$ cat config.mk
export PLATFORM = ihp-sg13g2
export DESIGN_NAME = bcd_result_display
export DESIGN_NICKNAME = d
export VERILOG_FILES = /design/src/rtl/bcd_disp_pkg.sv /design/src/rtl/bcd_to_7seg.sv /design/src/rtl/bcd_result_display.sv
export SDC_FILE = /design/constraint.sdc
export NUM_CORES = 1
export LEC_CHECK = 0
export BUFFER_PORTS_ARGS = -buffer_cell sg13g2_buf_2
export CORE_MARGIN = 35
export CORE_UTILIZATION = 50
export CTS_CLUSTER_SIZE = 8
export DETAILED_ROUTE_END_ITERATION = 7
export PLACE_DENSITY = 0.76
export SLEW_MARGIN = 20
export SYNTH_ARGS = -nofsm -noshare
export SYNTH_HDL_FRONTEND = slang
export SYNTH_SLANG_ARGS = --single-unit
$ cat constraint.sdc
create_clock -name clk -period 2.3 [get_ports clk]
set_clock_uncertainty 0.2 [all_clocks]
set_input_delay 0.23 -clock clk [delete_from_list [all_inputs] [get_ports clk]]
set_output_delay 0.23 -clock clk [all_outputs]
set_load 0.005 [all_outputs]
$ cat src/rtl/bcd_disp_pkg.sv
// Glyphs and scan positions for the BCD result display; constants only, no timing or flow control.
// Glyphs are active-low {g,f,e,d,c,b,a}.
package bcd_disp_pkg;

   localparam logic [6:0] SEG_0     = 7'b1000000;
   localparam logic [6:0] SEG_1     = 7'b1111001;
   localparam logic [6:0] SEG_2     = 7'b0100100;
   localparam logic [6:0] SEG_3     = 7'b0110000;
   localparam logic [6:0] SEG_4     = 7'b0011001;
   localparam logic [6:0] SEG_5     = 7'b0010010;
   localparam logic [6:0] SEG_6     = 7'b0000010;
   localparam logic [6:0] SEG_7     = 7'b1111000;
   localparam logic [6:0] SEG_8     = 7'b0000000;
   localparam logic [6:0] SEG_9     = 7'b0010000;
   localparam logic [6:0] SEG_MINUS = 7'b0111111;
   localparam logic [6:0] SEG_E     = 7'b0000110;
   localparam logic [6:0] SEG_BLANK = 7'b1111111;

   typedef enum logic [1:0] {
      POS_ONES = 2'd0,
      POS_TENS = 2'd1,
      POS_SIGN = 2'd2
   } pos_t;

endpackage

$ cat src/rtl/bcd_to_7seg.sv
// Combinational digit-to-glyph decoder; zero latency, no backpressure.
// Codes 10..15 are not decimal digits and render as "E".
module bcd_to_7seg
   import bcd_disp_pkg::*;
(
   input  logic [3:0] digit,
   output logic [6:0] glyph
);

   always_comb begin
      glyph = SEG_E;
      case (digit)
         4'd0: glyph = SEG_0;
         4'd1: glyph = SEG_1;
         4'd2: glyph = SEG_2;
         4'd3: glyph = SEG_3;
         4'd4: glyph = SEG_4;
         4'd5: glyph = SEG_5;
         4'd6: glyph = SEG_6;
         4'd7: glyph = SEG_7;
         4'd8: glyph = SEG_8;
         4'd9: glyph = SEG_9;
         default: glyph = SEG_E;
      endcase
   end

endmodule

$ cat src/rtl/bcd_result_display.sv
// Captures a BCD add/sub result on load and scans it onto a 3-position seven-segment display.
// Capture 1 cycle, glyph 2 cycles after load; load accepted every cycle, no backpressure.
module bcd_result_display
   import bcd_disp_pkg::*;
#(
   parameter int SCAN_DIV = 50000,
   parameter int CNT_W    = $clog2(SCAN_DIV)
) (
   input  logic       clk,
   input  logic       rst_n,
   input  logic       load,
   input  logic       mode,
   input  logic [3:0] result,
   input  logic       cout,
   output logic [6:0] seg,
   output logic [2:0] an,
   output logic       err
);

   logic [CNT_W-1:0] cnt;
   pos_t             pos;
   logic             valid;
   logic             neg_q;
   logic             tens_q;
   logic [3:0]       ones_q;

   logic             cap_err;
   logic             cap_neg;
   logic             cap_tens;
   logic [3:0]       cap_ones;

   logic [3:0]       dec_digit;
   logic [6:0]       dec_glyph;
   logic [6:0]       glyph_nxt;
   logic [2:0]       an_nxt;
   logic             cnt_wrap;

   // An illegal result stores a non-decimal ones digit so the decoder renders "E".
   always_comb begin
      cap_err  = (result > 4'd9) || (mode && !cout && (result == 4'd0));
      cap_neg  = 1'b0;
      cap_tens = 1'b0;
      cap_ones = result;
      if (cap_err) begin
         cap_ones = 4'hE;
      end else if (!mode) begin
         cap_tens = cout;
      end else if (!cout) begin
         cap_neg  = 1'b1;
         cap_ones = 4'd10 - result;
      end
   end

   always_ff @(posedge clk) begin
      if (!rst_n) begin
         valid  <= 1'b0;
         err    <= 1'b0;
         neg_q  <= 1'b0;
         tens_q <= 1'b0;
         ones_q <= 4'd0;
      end else if (load) begin
         valid  <= 1'b1;
         err    <= cap_err;
         neg_q  <= cap_neg;
         tens_q <= cap_tens;
         ones_q <= cap_ones;
      end
   end

   assign cnt_wrap = (cnt == CNT_W'(SCAN_DIV - 1));

   always_ff @(posedge clk) begin
      if (!rst_n) begin
         cnt <= '0;
         pos <= POS_ONES;
      end else begin
         cnt <= cnt_wrap ? '0 : cnt + CNT_W'(1);
         if (cnt_wrap) begin
            case (pos)
               POS_ONES: pos <= POS_TENS;
               POS_TENS: pos <= POS_SIGN;
               default:  pos <= POS_ONES;
            endcase
         end
      end
   end

   assign dec_digit = (pos == POS_TENS) ? {3'b000, tens_q} : ones_q;

   bcd_to_7seg u_dec (
      .digit (dec_digit),
      .glyph (dec_glyph)
   );

   always_comb begin
      glyph_nxt = SEG_BLANK;
      if (valid) begin
         case (pos)
            POS_ONES: glyph_nxt = dec_glyph;
            POS_TENS: glyph_nxt = tens_q ? dec_glyph : SEG_BLANK;
            POS_SIGN: glyph_nxt = neg_q ? SEG_MINUS : SEG_BLANK;
            default:  glyph_nxt = SEG_BLANK;
         endcase
      end
   end

   always_comb begin
      an_nxt = 3'b111;
      case (pos)
         POS_ONES: an_nxt = 3'b110;
         POS_TENS: an_nxt = 3'b101;
         POS_SIGN: an_nxt = 3'b011;
         default:  an_nxt = 3'b111;
      endcase
   end

   always_ff @(posedge clk) begin
      if (!rst_n) begin
         seg <= SEG_BLANK;
         an  <= 3'b110;
      end else begin
         seg <= glyph_nxt;
         an  <= an_nxt;
      end
   end

endmodule

==> results_dict.tcl, run 1 <==
set metrics [dict create \
    timing.final.crit_share_pct 74.0 \
    crit_path_end_kind "flop" \
    ys_seq_area_share_pct 52.2 \
    port_buffers 19 \
    internal-power_w 0.00103 \
    place_inst 255 \
    synth_warnings 1 \
    final_cell_mix "dfrbpq_1 (36), tiehi (36), buf_2 (19)" \
    antenna_left 0 \
    post-route-drc-count 0 \
    syn_area_per_cell_um2 16.7 \
    gp_congestion 0.504 \
    postRouteWirelength_um 5150 \
    min_period_ps 1700 \
    cts_made_buffers 9 \
    grt_start_max_net_pins 9 \
    worstPathArrival_ps 1600 \
    drv_fanout 0 \
    crit_fanout 8 \
    cts-root-buf "buf_4" \
    grt_pass1_vias 1474 \
    clock_power_share_pct 23.5 \
    initialDrtViolationCount 82 \
    fin_area_um2 3930 \
    antenna-diode-count 0 \
    cts_resized 0 \
    metal3_usage_pct 5.49 \
    final_cells 268 \
    cts_setup_buffers 0 \
    timing_hold_violations_final 0 \
    vias 1466 \
    clk_latency_ps 220 \
    ys.flop_type "dfrbpq_1" \
    tns_ps 0 \
    gr-total-overflow 0 \
    clk_pin_slew_ps 40 \
    worst_pin_slew_ps 482 \
    switching_share_pct 15.5 \
    outcome "complete, no violations" \
    p_comb_share_pct 5.9 \
    area_growth_pct 16.2 \
    setup_viol 0 \
    hp-class "in -> reg" \
    pwr-share-seq_pct 70.6 \
    holdWs_ps 14.3 \
    tritoncts "done" \
    metal2_usage_pct 6.89 \
    antenna_found_initial 0 \
    synth_cell_type_count 29 \
    wl_per_cell_um 19.2 \
    multi_input_area_um2 1500 \
    grtUsageTotal_pct 3.06 \
    syn_inst 202 \
    placed_area_um2 3780 \
    cap_viol_max_count 0 \
    start_kind "flop" \
    ios 20 \
    initial_core_util_pct 51.9 \
    ys_ff_latch 36 \
    slew_violations 0 \
    drive_above_1_share_pct 14.9 \
    htree_levels 3 \
    relSlewSlack_pct 80.8 \
    crit_required_ps 2200 \
    path_class "reg -> reg" \
    avgViaCountPerCell 5.47 \
    p_sw_w 0.000189 \
    clock_sinks 36 \
    ctsHoldBuffers 0 \
    fp.dieH_um 152 \
    tap_cells 0 \
    synth_area_um2 3380 \
    die_w_um 152 \
    rows 21 \
    dpl.hpwl_um 4000 \
    peakVddDrop_uv 3480 \
    grt_pass1_wl_um 8170 \
    grt_util_metal4_pct 0 \
    power_density_nw_per_um2 310 \
    drtPass1Iterations 4 \
    coreArea_um2 6520 \
    busiest_layer "Metal2" \
    fmax_ghz 0.588 \
    p_leak_nw 177 \
    fillerInstances 349 \
    cts.path.max_buffers 2 \
    rsz0062_at_grt "false" \
    power_w 0.00122 \
    seq_area_um2 1760 \
    die_area_um2 23200 \
    fin_nets 275 \
]
## sequential cells by signal, summed over array words and instances, names as in the netlist
register	count
an	3
cnt	16
err	1
neg_q	1
ones_q	4
pos	2
seg	7
tens_q	1
valid	1
## cells in the mapped netlist, types with 5 or more instances
master     n  share of area [%]
dfrbpq_1  36                 52
nor2_1    17                3.7
o21ai_1   17                4.6
a21oi_1   13                3.5
nand3_1   12                3.2
xnor2_1   11                4.7
nand2_1   10                2.1
nor2_2    10                3.2
nand2b_1   9                2.4
nor2b_1    8                2.1
inv_1      7                1.1
nand4_1    7                2.3
nor4_1     6                1.9
buf_1      5                1.1
nor3_1     5                1.3
or2_1      5                1.3
xor2_1     5                2.1
## metal layers
layer   wire length (um)  part of all wire, %
Metal2              2550                   50
Metal3              2550                   49
Metal4                48                 0.93
Metal5                 0                    0
## per-stage QoR
stage | setup WS, ps | utilization (%)
6_report | 599 | 60.3
4_1_cts | 592 | 60.3
3_5_place_dp | 607 | 58.0
3_3_place_gp | 682 | 58.0
2_1_floorplan | 989 | -
5_1_grt | 503 | 60.3
## critical path: stages (launching register included)
cell	delay [ps]
dfrbpq_1	230
nand2_2	110
or4_2	260
o21ai_1	400
buf_1	290
nor2_1	80
## final timing paths
path	from	end	slack [ps]	depth (start not counted)
setup / recovery	cnt[8]$_SDFF_PP0_	cnt[13]$_SDFF_PP0_	600	5
hold / removal	load	ones_q[2]$_SDFFE_PN0P_	10	2
setup reg to reg	cnt[8]$_SDFF_PP0_	cnt[13]$_SDFF_PP0_	600	5
hold reg to reg	valid$_SDFFE_PN0P_	seg[6]$_SDFF_PN1_	100	1
## logic make-up after synthesis
| logic type | share of synthesized area, % |
|---|---|
| AOI/OAI and AO/OA | 10.1 |
| DFF | 52.2 |
| xor gates and xnor gates | 6.87 |
| other | 0.215 |
| buffers and inverters | 3.33 |
| and+or+nand+nor | 27.3 |
## power groups by stage
stage / registers [W] / logic (W) / clock network, W
finish: 0.000858 / 0.0000720 / 0.000286
detailed placement: 0.000867 / 0.0000714 / 0
global route: 0.000858 / 0.0000818 / 0.000322
CTS: 0.000858 / 0.0000720 / 0.000299
global placement: 0.000867 / 0.0000708 / 0
floorplan: 0.000864 / 0.0000499 / 0
## cell type report
type / count / area share [%]
tie cells: 36 / 6.65
inverters: 7 / 0.970
clock buffers: 9 / 3.33
multi-input cells: 151 / 38.1
repair buffers: 25 / 5.50
flip-flops and latches: 36 / 44.9
clock inverters: 4 / 0.554
(Power assumes the default switching activity.)
==> run 2: changes to the inputs <==
Clock period 2.3 ns to 1.6 ns, I/O delays scaled along.
==> run 2 against run 1 <==
  * Via count grew 1.6%
  * Worst hold slack lost 9.8 ps
  * Global-route usage is essentially flat
  * Core utilization grew 1.7 points
  * Combinational power grew 57%
  * Critical endpoint is now ones_q[2]$_SDFFE_PN0P_
==> results_dict.tcl, run 2 (synthesis gave the netlist of run 1 again) <==
set metrics [dict create \
    outcome "complete, no violations" \
    crit_cells 7 \
    largest_reg_flops 16 \
    start_kind "primary input" \
    slew_violations 0 \
    tns_ps 0 \
    gr-total-overflow 0 \
    htree_levels 3 \
    drv_fanout 0 \
    vias 1489 \
    die_w_um 152 \
    top_register "cnt" \
    crit_family "buffers and inverters" \
    worst-path-buf-inv 3 \
    area_growth_pct 19.5 \
    ctsHoldBuffers 6 \
    worst_pin_slew_ps 381 \
    initial_core_util_pct 51.9 \
    fp.dieH_um 152 \
    wl_per_cell_um 18.8 \
    relSlewSlack_pct 84.8 \
    timing.rr.end "cnt[1]$_SDFF_PP0_" \
    fin_nets 283 \
    antenna-diode-count 0 \
    critical_path.max_stage_delay_ps 380 \
    fmax_ghz 0.655 \
    grt_pass1_wl_um 8310 \
    drtPass1Iterations 4 \
    worstPathArrival_ps 1430 \
    clk_latency_ps 220 \
    grt_start_max_net_pins 9 \
    power_density_nw_per_um2 434 \
    die_area_um2 23200 \
    peakVddDrop_uv 2000 \
    ff2ff_path_depth 5 \
    coreArea_um2 6520 \
    drive_above_1_share_pct 14.5 \
    crit_fanout 4 \
    metal2Wirelength_um 2670 \
    crit_path_end_kind "flop" \
    tap_cells 0 \
    hp-class "in -> reg" \
    grt_pass1_vias 1449 \
    p_leak_nw 169 \
    crit_slowest_cell "dlygate4sd3_1" \
    dpl.hpwl_um 3960 \
    cts-root-buf "buf_4" \
    path_class "in -> reg" \
    crit_end "ones_q[2]$_SDFFE_PN0P_" \
    final_cell_mix "dfrbpq_1 (36), tiehi (36), buf_2 (19)" \
    clock_sinks 36 \
    metal3_length_um 2460 \
    rsz0062_at_grt "false" \
    cts_resized 0 \
    cap_viol_max_count 0 \
    fin_util_pct 62.0 \
    cts_made_buffers 9 \
    gp_congestion 0.504 \
    fillerInstances 354 \
    crit_required_ps 1500 \
    clk_pin_slew_ps 40 \
    grtUsageTotal_pct 3.09 \
    initialDrtViolationCount 95 \
    reg.largest.list "cnt: 16 flops, seg: 7 flops, ones_q: 4 flops" \
    port_buffers 19 \
    timing.final.crit_share_pct 95.3 \
    r2r_start "cnt[8]$_SDFF_PP0_" \
    avgViaCountPerCell 5.39 \
    regToRegSetupSlack_ps 220 \
    min_period_ps 1530 \
    postRouteWirelength_um 5200 \
    tritoncts "done" \
    rows 21 \
    post-route-drc-count 0 \
    cts_setup_buffers 0 \
    antenna_found_initial 0 \
    setup_viol 0 \
    cts.path.max_buffers 2 \
    timing_hold_violations_final 0 \
    antenna_left 0 \
    wl_metal4_um 62 \
    ios 20 \
    crit_start "mode" \
    path_cells "dlygate4sd3_1, buf_2, nor2b_1, a21oi_1, o21ai_1, a21oi_1, dlygate4sd3_1" \
]
[run 2: changes by cell type in the layout (fill, tap and decap cells not counted)]
cell and change:
buf_1 +2, dlygate4sd3_1 +6
[run 2: worst min-delay path by stage]
stage | startpoint | to | slack [ps] | depth (start not counted)
floorplan | rst_n | an[1]$_SDFF_PN1_ | 20 | 1
global placement | valid$_SDFFE_PN0P_ | seg[6]$_SDFF_PN1_ | 80 | 1
detailed placement | valid$_SDFFE_PN0P_ | seg[6]$_SDFF_PN1_ | 90 | 1
CTS | cout | neg_q$_SDFFE_PN0P_ | 4 | 4
global route | cout | neg_q$_SDFFE_PN0P_ | 10 | 4
finish | cout | neg_q$_SDFFE_PN0P_ | 4 | 4
[run 2: area by class of cell]
class	instances	area, um^2	share of cell area (%)
multi-input combinational	151	1500	37.0
timing repair buffer	33	328	8.13
inverter	7	38.1	0.943
clock buffer	9	131	3.23
sequential	36	1760	43.6
tie	36	261	6.47
clock inverter	4	21.8	0.539
[run 2: metrics by stage]
| stage | cells | total power [W] | area [um^2] | worst slack [ps] | hold slack, ps |
|---|---|---|---|---|---|
| 5_1_grt | 276 | 0.00182 | 4040 | 35.3 | 12.9 |
| 4_1_cts | 276 | 0.00177 | 4040 | 65.6 | 4.42 |
| 3_3_place_gp | 257 | 0.00135 | 3790 | 242 | 79.6 |
| 3_5_place_dp | 257 | 0.00135 | 3790 | 220 | 87.8 |
| 6_report | 276 | 0.00176 | 4040 | 74.4 | 4.44 |
| 2_1_floorplan | 237 | 0.00131 | 3630 | 289 | 24.3 |
[run 2: layer usage]
metal | global-route usage, % | up-vias | part of all wire, %
Metal5 | 0 | - | 0
Metal4 | 0 | 0 | 1.2
Metal3 | 5.24 | 14 | 47
Metal2 | 7.32 | 640 | 51
Metal1 | - | 835 | -
[run 2: where the power goes]
group	internal [W]	switching, W
logic	0.0000516	0.0000609
clock network	0.000213	0.000195
registers	0.00122	0.0000148
total	0.00149	0.000270
[run 2: worst register-to-register path, stage delays in order (launching register included)]
cell,delay (ps)
dfrbpq_1,230
nand2_2,110
or4_2,270
o21ai_1,120
buf_1,250
nor2_1,80
==> run 3: changes to the inputs <==
Settings changed: SETUP_SLACK_MARGIN set to 0.3.
==> run 3 against run 2 <==
  * Sequential power is essentially flat
  * Worst hold slack better by 23 ps
  * Highest routed layer unchanged
  * Global-route usage hardly changed
  * Die area unchanged
  * Final area increased by 3.0%
  * Setup slack improved by 240 ps
  * Critical path type is now reg -> reg
  * Clock power up 2%
  * Non-clock buffer count grew 12
==> results_dict.tcl, run 3 (synthesis gave the netlist of run 1 again) <==
set metrics [dict create \
    initialDrtViolationCount 95 \
    layout_commonest_cell "tiehi" \
    drv_fanout 0 \
    gr-total-overflow 0 \
    p_sw_w 0.000280 \
    area_growth_pct 23.1 \
    antenna_found_initial 0 \
    avgViaCountPerCell 5.39 \
    timing_hold_violations_final 0 \
    grt_pass1_wl_um 8280 \
    internal-power_w 0.00149 \
    power_density_nw_per_um2 425 \
    fin_area_um2 4160 \
    gp_congestion 0.504 \
    grtUsageTotal_pct 3.05 \
    path_class "reg -> reg" \
    antenna_left 0 \
    tns_ps 0 \
    htree_levels 3 \
    worstPathArrival_ps 1200 \
    hp-class "in -> reg" \
    slew_violations 0 \
    rows 21 \
    final_cells 288 \
    ios 20 \
    grt_pass1_vias 1507 \
    initial_core_util_pct 51.9 \
    clock_power_share_pct 23.6 \
    fin_util_pct 63.9 \
    crit_required_ps 1510 \
    start_kind "flop" \
    min_period_ps 1290 \
    setup_viol 0 \
    rsz0062_at_grt "true" \
    clk_pin_slew_ps 40 \
    tap_cells 0 \
    drive_above_1_share_pct 18.1 \
    vias 1552 \
    largest_reg_flops 16 \
    relSlewSlack_pct 92.2 \
    coreArea_um2 6520 \
    top_register "cnt" \
    cap_viol_max_count 0 \
    tritoncts "done" \
    antenna-diode-count 0 \
    port_buffers 19 \
    crit_fanout 6 \
    peakVddDrop_uv 6030 \
    fin_nets 295 \
    postRouteWirelength_um 5320 \
    crit_path_end_kind "flop" \
    die_area_um2 23200 \
    power_w 0.00177 \
    p_comb_share_pct 6.6 \
    placed_area_um2 3800 \
    clk_latency_ps 220 \
    cts_made_buffers 9 \
    drtPass1Iterations 4 \
    timing.final.crit_share_pct 80.6 \
    fp.dieH_um 152 \
    reg.largest.list "cnt: 16 flops, seg: 7 flops, ones_q: 4 flops" \
    fmax_ghz 0.775 \
    place_inst 258 \
    final_cell_mix "tiehi (36), dfrbpq_1 (29), buf_2 (20)" \
    p_leak_nw 164 \
    worst_pin_slew_ps 196 \
    switching_share_pct 15.8 \
    grt_start_max_net_pins 9 \
    wl_per_cell_um 18.5 \
    cts.path.max_buffers 2 \
    die_w_um 152 \
    post-route-drc-count 0 \
    outcome "complete, no violations" \
    cts-root-buf "buf_4" \
    pwr-share-seq_pct 69.9 \
    clock_sinks 36 \
    dpl.hpwl_um 3870 \
]
run 3: worst paths after layout:
path	start	cells after the start	end	slack, ps
max	cnt[5]$_SDFF_PP0_	5	cnt[7]$_SDFF_PP0_	310
min	cout	4	neg_q$_SDFFE_PN0P_	30
max reg2reg	cnt[5]$_SDFF_PP0_	5	cnt[7]$_SDFF_PP0_	310
min reg2reg	cnt[0]$_SDFF_PP0_	1	cnt[0]$_SDFF_PP0_	90
run 3: what timing repair did:
| action | 4_1_cts | 5_1_grt |
|---|---|---|
| setup buffers | 3 | 8 |
| gates resized for setup | 7 | 5 |
| hold buffers | 6 | 0 |
| pin swaps | 3 | 12 |
| setup endpoints to repair | 14 | 14 |
| endpoints found under the hold margin | 10 | 0 |
run 3: worst max-delay path: stages, from the launching register on:
cell and delay [ps]:
dfrbpq_2 200, or2_1 110, or4_2 260, o21ai_1 180, buf_4 180, nor2_2 40
run 3: power groups by stage:
stage / Sequential (W) / Combinational (W) / Clock, W
after detailed placement: 0.00125 / 0.000103 / 0
after global routing: 0.00124 / 0.000130 / 0.000468
final: 0.00124 / 0.000116 / 0.000417
after CTS: 0.00124 / 0.000114 / 0.000430
after floorplan: 0.00124 / 0.0000717 / 0
after global placement: 0.00125 / 0.000102 / 0
run 3: layout make-up:
cell class,instances,area [um^2]
fillers,340,2360
tie cells,36,261
repair buffers,45,425
clock inverters,4,21.8
multi-input cells,151,1510
inverters,7,38.1
clock buffers,9,131
flip-flops and latches,36,1780
run 3: metrics by stage:
stage               hold WS [ps]  setup WS [ps]
global placement            80.7            280
finish                      27.4            310
detailed placement          87.1            224
CTS                         2.40            300
floorplan                   24.3            308
global route                30.7            248
run 3: routing by layer:
metal	up-vias	GRT usage (%)	wire, um
Metal4	0	0	87
Metal2	674	7.02	2650
Metal5	-	0	0
Metal3	18	5.33	2580
Metal1	860	-	-
